$ cat src/rtl/sd_key_pkg.sv
// -----------------------------------------------------------------------------
// sd_key_pkg
// Shared definitions for the serial key responder and the host-side sequencer
// model: unlock FSM state encoding, default protocol constants, and the key bit
// and LFSR step functions.
// -----------------------------------------------------------------------------
package sd_key_pkg;

    typedef enum logic [2:0] {
        ST_U0,
        ST_U1,
        ST_U2,
        ST_U3,
        ST_STREAM
    } state_t;

    localparam int          DEF_FRAME_LEN  = 48;
    localparam logic [15:0] DEF_UNLOCK_SEQ = 16'h28A9;
    localparam logic [5:0]  DEF_LFSR_SEED  = 6'h21;
    localparam logic [3:0]  DEF_ABORT_NIB  = 4'hF;

    // Key bit presented to the host for a given LFSR state.
    function automatic logic key_bit(input logic [5:0] s);
        return s[0] ^ s[3] ^ s[5];
    endfunction

    // One shift of the 6-bit LFSR.
    function automatic logic [5:0] lfsr_next(input logic [5:0] s);
        return {s[4:0], s[5] ^ s[4]};
    endfunction

endpackage

$ cat src/rtl/sd_key_lfsr.sv
// -----------------------------------------------------------------------------
// sd_key_lfsr
// Holds the 6-bit key LFSR and the registered serial key bit derived from it.
// A load takes priority over a step; both update the key bit on the same edge
// so the output always reflects the state the LFSR is moving to.
// Ports:
//   clk        in   system clock
//   rst        in   synchronous reset, active-high (LFSR <- SEED, bit <- 0)
//   i_load     in   load i_load_val into the LFSR
//   i_load_val in   6-bit value to load
//   i_step     in   advance the LFSR by one shift
//   o_bit      out  registered key bit
// -----------------------------------------------------------------------------
module sd_key_lfsr
    import sd_key_pkg::*;
#(
    parameter logic [5:0] SEED = DEF_LFSR_SEED
) (
    input  logic       clk,
    input  logic       rst,
    input  logic       i_load,
    input  logic [5:0] i_load_val,
    input  logic       i_step,
    output logic       o_bit
);

    logic [5:0] r_lfsr;
    logic [5:0] w_lfsr_step;

    assign w_lfsr_step = lfsr_next(r_lfsr);

    // LFSR state and the key bit that goes with the new state.
    always_ff @(posedge clk) begin
        if (rst) begin
            r_lfsr <= SEED;
            o_bit  <= 1'b0;
        end else if (i_load) begin
            r_lfsr <= i_load_val;
            o_bit  <= key_bit(i_load_val);
        end else if (i_step) begin
            r_lfsr <= w_lfsr_step;
            o_bit  <= key_bit(w_lfsr_step);
        end
    end

endmodule

$ cat src/rtl/sd_key_responder.sv
// -----------------------------------------------------------------------------
// sd_key_responder
// Responder end of the address-strobed serial key protocol. Host reads of the
// card window carry command nibbles on address bits 7..4; after the four-nibble
// unlock sequence the block streams LFSR-derived key bits, one per host read,
// for FRAME_LEN reads or until the abort nibble is seen.
// Ports:
//   clk, rst            clock, synchronous active-high reset
//   bus_stb             one-cycle pulse per completed host bus cycle
//   bus_sel_n           card select, active low
//   bus_a13, bus_a12    address decode bits (window is a13=0, a12=1)
//   bus_nib             command nibble (address bits 7..4)
//   bus_r_w             1 = read cycle
//   seed_ld, seed_in    seed register load (ignored while streaming)
//   sd_out              registered serial key bit
//   sd_oe, unlocked     high while streaming
//   frame_done          one-cycle pulse when a frame completes
//   bit_cnt             bits consumed in the current frame
// -----------------------------------------------------------------------------
module sd_key_responder
    import sd_key_pkg::*;
#(
    parameter int          FRAME_LEN  = DEF_FRAME_LEN,
    parameter logic [15:0] UNLOCK_SEQ = DEF_UNLOCK_SEQ,
    parameter logic [5:0]  LFSR_SEED  = DEF_LFSR_SEED,
    parameter logic [3:0]  ABORT_NIB  = DEF_ABORT_NIB
) (
    input  logic       clk,
    input  logic       rst,
    input  logic       bus_stb,
    input  logic       bus_sel_n,
    input  logic       bus_a13,
    input  logic       bus_a12,
    input  logic [3:0] bus_nib,
    input  logic       bus_r_w,
    input  logic       seed_ld,
    input  logic [5:0] seed_in,
    output logic       sd_out,
    output logic       sd_oe,
    output logic       unlocked,
    output logic       frame_done,
    output logic [7:0] bit_cnt
);

    localparam logic [7:0] LAST_IDX = 8'(FRAME_LEN - 1);

    state_t     r_state;
    state_t     w_state_next;
    logic [5:0] r_seed;
    logic       r_stream;
    logic       w_acc;
    logic [3:0] w_exp_nib;
    logic       w_enter;
    logic       w_step;
    logic       w_frame_end;
    logic       w_abort;
    logic       w_seed_wr;
    logic [5:0] w_seed_guarded;
    logic [5:0] w_seed_eff;

    assign w_acc = bus_stb & ~bus_sel_n & ~bus_a13 & bus_a12 & bus_r_w;

    // An all-zero seed would lock the LFSR at zero forever.
    assign w_seed_guarded = (seed_in == 6'h00) ? 6'h01 : seed_in;
    assign w_seed_wr      = seed_ld && (r_state != ST_STREAM);
    // A load coinciding with the unlocking read must seed that very frame.
    assign w_seed_eff     = w_seed_wr ? w_seed_guarded : r_seed;

    // State register.
    always_ff @(posedge clk) begin
        if (rst) begin
            r_state <= ST_U0;
        end else begin
            r_state <= w_state_next;
        end
    end

    // Unlock sequence matching and stream control. On a mismatch only the
    // first unlock nibble is considered as a restart point.
    always_comb begin
        w_state_next = r_state;
        w_enter      = 1'b0;
        w_step       = 1'b0;
        w_frame_end  = 1'b0;
        w_abort      = 1'b0;
        case (r_state)
            ST_U1:   w_exp_nib = UNLOCK_SEQ[11:8];
            ST_U2:   w_exp_nib = UNLOCK_SEQ[7:4];
            ST_U3:   w_exp_nib = UNLOCK_SEQ[3:0];
            default: w_exp_nib = UNLOCK_SEQ[15:12];
        endcase
        if (w_acc) begin
            case (r_state)
                ST_U0, ST_U1, ST_U2, ST_U3: begin
                    if (bus_nib == w_exp_nib) begin
                        case (r_state)
                            ST_U0:   w_state_next = ST_U1;
                            ST_U1:   w_state_next = ST_U2;
                            ST_U2:   w_state_next = ST_U3;
                            default: begin
                                w_state_next = ST_STREAM;
                                w_enter      = 1'b1;
                            end
                        endcase
                    end else if (bus_nib == UNLOCK_SEQ[15:12]) begin
                        w_state_next = ST_U1;
                    end else begin
                        w_state_next = ST_U0;
                    end
                end
                ST_STREAM: begin
                    if (bus_nib == ABORT_NIB) begin
                        w_state_next = ST_U0;
                        w_abort      = 1'b1;
                    end else begin
                        w_step = 1'b1;
                        if (bit_cnt == LAST_IDX) begin
                            w_state_next = ST_U0;
                            w_frame_end  = 1'b1;
                        end
                    end
                end
                default: w_state_next = ST_U0;
            endcase
        end
    end

    // Seed register, bit counter, frame pulse and stream-active flag.
    always_ff @(posedge clk) begin
        if (rst) begin
            r_seed     <= LFSR_SEED;
            bit_cnt    <= 8'd0;
            frame_done <= 1'b0;
            r_stream   <= 1'b0;
        end else begin
            if (w_seed_wr) begin
                r_seed <= w_seed_guarded;
            end
            if (w_enter || w_frame_end || w_abort) begin
                bit_cnt <= 8'd0;
            end else if (w_step) begin
                bit_cnt <= bit_cnt + 8'd1;
            end
            frame_done <= w_frame_end;
            r_stream   <= (w_state_next == ST_STREAM);
        end
    end

    assign sd_oe    = r_stream;
    assign unlocked = r_stream;

    sd_key_lfsr #(
        .SEED(LFSR_SEED)
    ) u_lfsr (
        .clk        (clk),
        .rst        (rst),
        .i_load     (w_enter),
        .i_load_val (w_seed_eff),
        .i_step     (w_step),
        .o_bit      (sd_out)
    );

endmodule

$ cat config.mk
export PLATFORM = asap7
export DESIGN_NAME = sd_key_responder
export DESIGN_NICKNAME = d
export VERILOG_FILES = /design/src/rtl/sd_key_pkg.sv /design/src/rtl/sd_key_lfsr.sv /design/src/rtl/sd_key_responder.sv
export SDC_FILE = /design/constraint.sdc
export NUM_CORES = 1
export LEC_CHECK = 0
export BUFFER_PORTS_ARGS = -buffer_cell BUFx2_ASAP7_75t_R
export CORE_MARGIN = 2
export CORE_UTILIZATION = 56
export CORNER = TC
export CTS_BUF_LIST = BUFx16f_ASAP7_75t_R
export CTS_CLUSTER_DIAMETER = 30
export CTS_CLUSTER_SIZE = 24
export DETAILED_ROUTE_END_ITERATION = 10
export HOLD_SLACK_MARGIN = 3.0
export PLACE_DENSITY = 0.79
export SETUP_SLACK_MARGIN = 15.0
export SYNTH_ARGS = -nofsm -noshare
export SYNTH_HDL_FRONTEND = slang
export SYNTH_SLANG_ARGS = --single-unit
$ cat constraint.sdc
# times in ps, capacitances in fF
create_clock -name clk -period 390 [get_ports clk]
set_input_delay 39 -clock clk [delete_from_list [all_inputs] [get_ports clk]]
set_output_delay 39 -clock clk [all_outputs]
set_load 1 [all_outputs]
==> results of run 1 <==
==> routing by layer <==
layer	vias to the layer above	share of wire, %	routed length, um
M7	-	0	0
M6	0	0	0
M5	0	5.1	20
M4	15	13	53
M3	101	43	172
M2	800	38	149
M1	644	-	-
==> cells in the mapped netlist, types with 3 or more instances <==
master / instances / area share [%]
INVx1: 26 / 5.2
OA21x2: 12 / 5.6
DFFHQNx1: 26 / 35
BUFx6f: 4 / 2.7
NOR2x1: 11 / 4.4
BUFx2: 4 / 1.3
OAI21x1: 3 / 1.6
OR5x1: 4 / 2.1
AO21x1: 7 / 2.8
OR4x1: 5 / 2.3
OR3x1: 12 / 4.8
AOI21x1: 4 / 2.1
AND3x1: 7 / 2.8
OA211x2: 8 / 4.3
AND2x2: 8 / 3.2
NOR3x1: 3 / 2.2
NAND2x1: 11 / 4.4
==> worst paths after layout <==
kind                            cells past startpoint  slack, ps                to        from
worst min-delay path                                2         39  u_lfsr.r_lfsr[4]         rst
worst max-delay path                                5         69  u_lfsr.r_lfsr[0]  r_state[2]
worst max register to register                      5         69  u_lfsr.r_lfsr[0]  r_state[2]
worst min register to register                      2         68         r_seed[4]   r_seed[4]
==> logic make-up after synthesis <==
kind of cell	synth area share [%]
AND/OR/NAND/NOR	28.6
AO/OA/AOI/OAI	22.3
buffers and inverters	9.59
flip-flops	34.9
XOR/XNOR	4.56
==> per-stage QoR <==
| step | hold WS, ps | setup slack [ps] | power, W | std cells |
|---|---|---|---|---|
| floorplan | 46.1 | 103 | 0.0000944 | 175 |
| global route | 41.0 | 62.4 | 0.000183 | 244 |
| detailed placement | 67.7 | 76.8 | 0.0000988 | 240 |
| global placement | 67.7 | 79.3 | 0.0000986 | 240 |
| finish | 39.5 | 69.1 | 0.000179 | 244 |
| CTS | 38.9 | 72.4 | 0.000180 | 244 |
==> power groups by stage <==
stage	clock network (W)	logic, W	registers (W)
floorplan	0	0.0000111	0.0000833
global placement	0	0.0000153	0.0000833
detailed placement	0	0.0000154	0.0000833
CTS	0.0000833	0.0000155	0.0000814
global route	0.0000857	0.0000162	0.0000813
finish	0.0000825	0.0000155	0.0000814
==> registers in the layout, summed over array words and instances, names as in the netlist <==
name,flops
sd_oe,1
r_state,3
r_seed,6
bit_cnt,8
frame_done,1
u_lfsr.r_lfsr,6
u_lfsr.o_bit,1
==> worst max-delay path, cell delays in order, from the launching register on <==
cell,delay (ps)
DFFHQNx1,88
INVx3,20
OR5x1,64
OR3x1,59
OA211x2,54
OR3x1,30
==> area by class of cell <==
cell class / instances / area, um^2
sequential: 26 / 7.58
clock buffer: 3 / 0.962
timing repair buffer: 29 / 2.11
fill: 201 / 11.3
inverter: 27 / 1.21
clock inverter: 1 / 0.0583
tap: 44 / 1.28
multi-input combinational: 114 / 12.1
==> run metrics, run 1 <==
WP data arrival=353 ps; Post-CTS Setup Inserts=0; syn nets=193; H-tree depth=1; clock root buffer=BUFx16f; number of I/O pins=30; grt M2 use=about 10%; Clock Skew=roughly 2.1 ps; Leak Pwr=roughly 23 nW; crit path kind=reg2reg; hpwl dp=approximately 320 um; net switching fraction of the power=20.9%; post-route cell area=between 20 and 30 um^2; grt M4 use=under 10%; Fin. Hold Viols=0; Post-Syn Instances=about 180; Core Util, Final=between 60 and 70%; DR iter-0 viols=26; drt drc=0; CP endpoint kind=flip-flop; share of cells above drive strength 1=36.0%; CTS tree=done; max-slew violations=0; post-route setup TNS=0 ps; # rows=22; core area=between 30 and 40 um^2; DR WL/cell=between 1.5 and 2 um; Clock Latency Late Sink=about 38 ps; post-synthesis register bit count=26; Die Ht=~10 um; clk sinks=26; Post-synth ARST share=0%; RSZ-0062 raised after global routing=no; Vias=about 1,600; most frequent cells in the layout=29 x BUFx2, 26 x INVx1, 26 x DFFHQNx1; die width=between 10 and 15 um; FMAX=a little over 3 GHz; Switch Pwr=0.0000374 W; Tmin final=321 ps; area grow syn2layout=16.3%; Routed Antenna Nets=0; number of library cell types mapped by synthesis=29; period utilization=82.3%; DRT Pass-1 Iters=2; worst endpoint required time=about 420 ps; Most used DFF post-synth=DFFHQNx1; clock slew at reported path FFs=~12 ps; CTS buffer count=3; vias in the first global route=around 1,500; syn_area_per_cell=0.124 um^2; Max clock buf depth=2; Die Area=~100 um^2; CP Max Fanout=10; Total Routing Usage GR=around 4.8%; slew at the pin closest to its max-slew limit=89.9 ps; Pwr Density=between 7000 and 8000 nW/um^2; I/O Buffers=29; Resized cells post-CTS=0; DP Area=around 24 um^2; VDD IR max=0.00285 V; register area share after synthesis=about a third; first-pass GRT wire length=between 600 and 700 um; P_int=0.000142 W; yosys warns=1; Synth Cell Area=21.7 um^2; ANT cells=0; Clk network pwr share=46.0%; Nets=~220; Starting Density=about three fifths; grt M3 use=just under 9%; Routability Congestion=0.502; Max Cap Violations=0; CP Launch Type=flip-flop; final wirelength=396 um; GRT busiest layer=M2; Overflow after GRT=0; hold buffers post-CTS=0; status=completed; Comb pwr share=8.6%; most common cell after layout, fill and taps aside=BUFx2; Hold Path Class=in2reg; via-per-instance ratio=about 6.4; Final Setup Violations=0; Worst slew margin=71.9%; largest net degree at the start of global routing=15; Reg power frac=45.4%
(Power assumes the default switching activity.)
==> inputs of run 2 (changes only) <==
Settings changed: ABC_AREA from default to 1, CORE_UTILIZATION 56 to 52, PLACE_DENSITY 0.79 to 0.76.
Clock period 390 ps to 280 ps, I/O delays scaled along.
==> run 2 against run 1 <==
- register-to-register slack got worse by 50 ps
- worst setup slack got worse by 50 ps
- combinational power increased by 96%
- sequential power increased by 40%
- total power increased by 44%
- global-route usage about the same
- die area increased by 19%
- sequential cell count unchanged
- count of clock-buffer cells in the layout unchanged
- first-iteration DRC count increased by 100%
- area after synthesis increased by 22%
- sequential share of layout area decreased by 7.1 points
- largest cell class unchanged
==> run metrics, run 2 <==
status=completed; Clk network pwr share=between 40% and 50%; CTS tree=done; core area=about 48 um^2; slew at the pin closest to its max-slew limit=~54 ps; die width=11.1 um; Worst slew margin=83.0%; # rows=25; hpwl dp=approximately 380 um; Compound-Gate Fraction of Synth Area=roughly a fifth; crit path kind=reg2reg; most common cell after layout, fill and taps aside=NOR2x1; WP data arrival=between 200 and 300 ps; Routed Antenna Nets=0; Fin. Hold Viols=0; main combinational cell family by area after synthesis=simple AND/OR/NAND/NOR gates; syn_area_per_cell=0.123 um^2; Post-Syn Instances=approximately 220; Yosys top cell area share=approximately 29%; clock slew at reported path FFs=around 12 ps; Fill cells=243; top flop regs=bit_cnt x8, r_seed x6, u_lfsr.r_lfsr x6; cell accounting for the most synthesized area=DFFHQNx1; area grow syn2layout=25.5%; Synth Cell Area=roughly 27 um^2; Most used DFF post-synth=DFFHQNx1; largest net degree at the start of global routing=15; Routability Congestion=0.571; CP Launch Type=flip-flop; Die Area=roughly 120 um^2; Vias=about 1,800; Critical-path top delay cell=DFFHQNx1; Final Total Pwr=between 0.0002 and 0.0003 W; most common cell in the netlist=NOR2x1; FMAX=between 3 and 4 GHz; Hold Path Class=in2reg; R2R Setup Slk=a little under 20 ps; Worst path max stage delay=about 55 ps; Overflow after GRT=0; via-per-instance ratio=5.78; multi-input logic area=~16 um^2; vias in the first global route=between 1,500 and 2,000; Clock Skew=1.92 ps; min-delay src=rst; Die Ht=roughly 11 um; CP endpoint kind=flip-flop; I/O Buffers=29; WHS Endpoint=u_lfsr.r_lfsr[4]; DP Area=slightly above 30 um^2; P_int=between 0.0002 and 0.00025 W; CTS buffer count=3; number of I/O pins=30; number of library cell types mapped by synthesis=32; DR iter-0 viols=52; largest register by flop count=bit_cnt; post-route setup TNS=0 ps; VDD IR max=~0.0030 V; drt drc=0; crit-path cells=BUFx6f, INVx5, OAI21x1, NAND3x1, NOR2x2, NAND2x2, NAND2x1, NOR2x1, OA21x2; Comb pwr share=a little under an eighth; register area share after synthesis=28.6%; Total Routing Usage GR=under 10%; period utilization=between 90 and 100%; H-tree depth=1; simple-gate share of the synthesized area=a little over a third; register area=roughly 7.6 um^2; DRT Pass-1 Iters=3; most frequent cells in the layout=30 x NOR2x1, 29 x BUFx2, 28 x INVx1; adder-cell share of the synthesized area=0%; Reg power frac=between 40% and 50%; Starting Density=55.5%; Tmin final=between 200 and 300 ps; CP Max Fanout=7; post-route cell area=33.3 um^2; Final Setup Violations=0; hold buffers post-CTS=0; Worst R2R End=u_lfsr.r_lfsr[2]; yosys warns=1; Synth area leaders=DFFHQNx1 29%, NOR2x1 10%, NAND2x1 7.3%, OAI21x1 5.7%, INVx1 5.0%; first-pass GRT wire length=approximately 760 um; reg2reg start=r_state[2]; DR WL/cell=approximately 1.5 um; RSZ-0062 raised after global routing=yes; Clock Latency Late Sink=37 ps; Max clock buf depth=2; syn nets=approximately 230; Nets=~290; Switch Pwr=~0.000057 W; max-slew violations=0; cells on worst reg2reg path=9; ANT cells=0; worst endpoint required time=approximately 300 ps; Post-synth ARST share=0%; Post-synth top cells=31 x NOR2x1, 30 x INVx1, 26 x DFFHQNx1; clk sinks=26; worst hold stages=2; Max Cap Violations=0; Largest register FFs=8; clock root buffer=BUFx16f; Leak Pwr=35.0 nW; final wirelength=466 um; share of cells above drive strength 1=41.6%; Pwr Density=about 7700 nW/um^2; post-synthesis xor/xnor area fraction=5.45%; post-synthesis register bit count=26; net switching fraction of the power=between 20% and 30%
-- run 2: changes by cell type after synthesis, sizes merged, moves of 3 or more --
cell,before,now
NOR2,11,36
NAND2,11,26
OAI21,3,13
OR3,12,2
INV,27,36
OA211,8,0
AOI21,4,11
XOR2,2,8
NAND3,0,5
OR4,5,0
AND4,2,6
OR5,4,0
XNOR2,4,1
-- run 2: layout make-up --
class                           count  area share, %
Sequential cell                    26           22.8
Tap cell                           50           4.38
Multi-Input combinational cell    146           48.9
Clock buffer                        3           2.89
Timing Repair Buffer               55           15.4
Inverter                           36           5.44
Clock inverter                      1          0.132
-- run 2: cells by family (layout without fill, tap and decap cells) --
| logic type | count (synthesis) | in the layout |
|---|---|---|
| AOI/OAI and AO/OA | 46 | 46 |
| and+or+nand+nor | 90 | 91 |
| xor gates and xnor gates | 9 | 9 |
| buffers and inverters | 45 | 95 |
| DFF | 26 | 26 |
-- run 2: critical path, delay by kind of cell (launching register included) --
family                 cells  cell delay, ps
AND/OR/NAND/NOR            5             117
flip-flops                 1              55
AO/OA/AOI/OAI              2              33
buffers and inverters      2              39
-- run 2: metal layers --
| layer | track usage (%) | vias up | wire length [um] |
|---|---|---|---|
| M7 | 0 | - | 0 |
| M6 | 0 | 0 | 0 |
| M5 | 2.53 | 0 | 33 |
| M4 | 1.36 | 26 | 29 |
| M3 | 9.17 | 68 | 218 |
| M2 | 10.0 | 957 | 184 |
| M1 | - | 781 | - |
-- run 2: how the worst max path moves through the flow --
stage / startpoint / to / slack, ps
floorplan: r_state[1] / u_lfsr.r_lfsr[2] / 19
global placement: r_state[2] / u_lfsr.r_lfsr[4] / 8
detailed placement: r_state[2] / u_lfsr.r_lfsr[4] / 4
CTS: r_state[2] / bit_cnt[7] / 12
global route: r_state[2] / u_lfsr.r_lfsr[1] / 11
finish: r_state[2] / u_lfsr.r_lfsr[2] / 20
-- run 2: per-stage QoR --
| stage | utilization, % | std cells | setup WS, ps | hold WS (ps) |
|---|---|---|---|---|
| 6_report | 69.6 | 317 | 19.5 | 18.2 |
| 5_1_grt | 69.6 | 317 | 11.3 | 18.4 |
| 4_1_cts | 66.4 | 308 | 12.3 | 18.7 |
| 3_5_place_dp | 63.5 | 301 | 3.77 | 58.3 |
| 3_3_place_gp | 63.5 | 301 | 7.53 | 58.3 |
| 2_1_floorplan | - | 216 | 19.1 | 51.4 |
-- run 2: what timing repair did --
item | CTS | global route
setup buffers | 2 | 9
cloned | 1 | 0
setup endpoints to repair | 10 | 14
pin swaps | 5 | 17
gates resized for setup | 1 | 14
-- run 2: power by group through the flow --
stage	clock network (W)	registers (W)	logic [W]
CTS	0.000115	0.000114	0.0000294
global placement	0	0.000116	0.0000284
floorplan	0	0.000116	0.0000209
global route	0.000118	0.000113	0.0000318
detailed placement	0	0.000116	0.0000286
finish	0.000114	0.000114	0.0000304
==> inputs of run 3 (changes only) <==
Settings changed: CORE_UTILIZATION 52 to 58, PLACE_DENSITY 0.76 to 0.8.
Clock period 280 ps to 240 ps, I/O delays scaled along.
==> run 3 against run 2 <==
- the flow now finishes with violations (setup timing)
- largest power group is now the clock network
- sequential cell count unchanged
- largest cell class unchanged
- worst hold slack improved by 5.1 ps
- critical path depth increased by 1
- clock skew increased by 1.1 ps
- register-to-register slack got worse by 44 ps
- clock power increased by 22%
==> run metrics, run 3 (synthesis gave the netlist of run 2 again) <==
status=complete, but fails checks; failing checks=setup timing; RSZ-0062 raised after global routing=yes; VDD IR max=between 0.003 and 0.004 V; DR WL/cell=between 1.5 and 2 um; Largest register FFs=8; final wirelength=roughly 550 um; Final Setup Violations=17; Reg power frac=42.2%; P_int=roughly 0.00024 W; Leak Pwr=37.2 nW; Max Cap Violations=0; Fin. Hold Viols=0; period utilization=110%; Switch Pwr=between 0.00007 and 0.00008 W; share of cells above drive strength 1=between 40% and 50%; max-slew violations=0; CP Launch Type=flip-flop; net switching fraction of the power=about a quarter; CTS buffer count=3; # rows=24; Pwr Density=8980 nW/um^2; via-per-instance ratio=6.04; drt drc=0; H-tree depth=1; DP Worst Slack=-28.0 ps; ANT cells=0; Total Routing Usage GR=5.93%; crit-path cells=BUFx6f, INVx6, OAI21x1, NAND3x1, NOR2x1, NAND2x2, BUFx4f, NOR3x2, AOI21x1, AOI21x1; die width=~11 um; Most Frequent Cell on Critical Path=AOI21x1; CTS tree=done; Worst slew margin=83.7%; CP Max Fanout=7; Critical-path top delay cell=DFFHQNx1; largest net degree at the start of global routing=16; clock slew at reported path FFs=14 ps; Starting Density=between 60% and 70%; Max clock buf depth=2; I/O Buffers=29; clk sinks=26; Routed Antenna Nets=0; Clk network pwr share=44.5%; most common cell after layout, fill and taps aside=BUFx3; Overflow after GRT=0; hpwl dp=418 um; Worst path max stage delay=approximately 50 ps; Clock Skew=~3.0 ps; vias in the first global route=1,917; area grow syn2layout=31.5%; Die Ht=roughly 11 um; CP endpoint kind=flip-flop; setup slack after layout=-24.5 ps; Fill cells=227; WP data arrival=around 300 ps; Nets=305; clock root buffer=BUFx16f; slew at the pin closest to its max-slew limit=52.0 ps; Comb pwr share=13.3%; Tmin final=~260 ps; Die Area=116 um^2; number of I/O pins=30; core area=43.4 um^2; top flop regs=bit_cnt x8, r_seed x6, u_lfsr.r_lfsr x6; largest register by flop count=bit_cnt; DR iter-0 viols=21; most frequent cells in the layout=36 x BUFx3, 29 x NOR2x1, 29 x BUFx2; FMAX=3.78 GHz; crit path kind=reg2reg; DRT Pass-1 Iters=2; Routability Congestion=~0.56; post-route setup TNS=-277 ps; Clock Latency Late Sink=between 30 and 40 ps; worst endpoint required time=273 ps; Crit path max-delay family=simple AND/OR/NAND/NOR gates; Hold Path Class=in2reg; Vias=between 2,000 and 2,500; worst path bufs/invs=3; first-pass GRT wire length=869 um
-- run 3: changes by cell type in the layout (fill, tap and decap cells not counted), sizes merged --
cell  change
BUF      +19
-- run 3: worst paths after layout --
kind	slack (ps)	startpoint	depth (start not counted)	to
worst max-delay path	-24	r_state[2]	10	u_lfsr.o_bit
worst min-delay path	23	rst	3	u_lfsr.r_lfsr[4]
worst max register to register	-24	r_state[2]	10	u_lfsr.o_bit
worst min register to register	60	u_lfsr.r_lfsr[5]	1	u_lfsr.r_lfsr[5]
-- run 3: worst register-to-register path: stages, from the launching register on --
cell and delay (ps):
DFFHQNx1 52, BUFx6f 26, INVx6 15, OAI21x1 12, NAND3x1 22, NOR2x1 28, NAND2x2 33, BUFx4f 32
NOR3x2 13, AOI21x1 16, AOI21x1 12
-- run 3: per-layer routing --
layer	wire [um]	share of wire, %	track usage [%]	vias to the layer above
M7	0	0	0	-
M6	0	0	0	0
M5	25	4.6	2.12	0
M4	43	7.9	1.60	23
M3	276	51	12.7	82
M2	198	36	12.2	1092
M1	-	-	-	819
-- run 3: timing repair --
item | 4_1_cts | 5_1_grt
setup endpoints to repair | 24 | 24
pin swaps | 9 | 8
gates cloned | 1 | 0
hold endpoints to repair | 0 | 0
hold buffers | 0 | 0
gates resized for setup | 5 | 3
setup buffers | 4 | 1
-- run 3: power groups by stage --
stage          clock (W)  sequential, W  combinational, W
5_1_grt         0.000143       0.000132         0.0000430
3_5_place_dp           0       0.000136         0.0000385
2_1_floorplan          0       0.000136         0.0000247
6_report        0.000139       0.000132         0.0000415
3_3_place_gp           0       0.000136         0.0000382
4_1_cts         0.000139       0.000132         0.0000407
-- run 3: area by class of cell --
class	count	area (um^2)	area share, %
clock buffers	3	0.962	2.76
flip-flops and latches	26	7.60	21.8
well taps	48	1.40	4.02
multi-input cells	146	16.5	47.3
clock inverters	1	0.0729	0.209
inverters	36	1.81	5.19
repair buffers	74	6.52	18.7
-- run 3: through the flow --
stage,utilization (%),std cells,instance area (um^2),power (W),hold slack (ps)
after floorplan,-,216,26.8,0.000160,47.4
after global placement,75.8,324,32.9,0.000174,59.2
after detailed placement,75.8,324,32.9,0.000174,59.5
after CTS,79.6,333,34.6,0.000312,25.8
after global routing,80.3,334,34.8,0.000319,26.0
final,80.3,334,34.8,0.000313,23.4
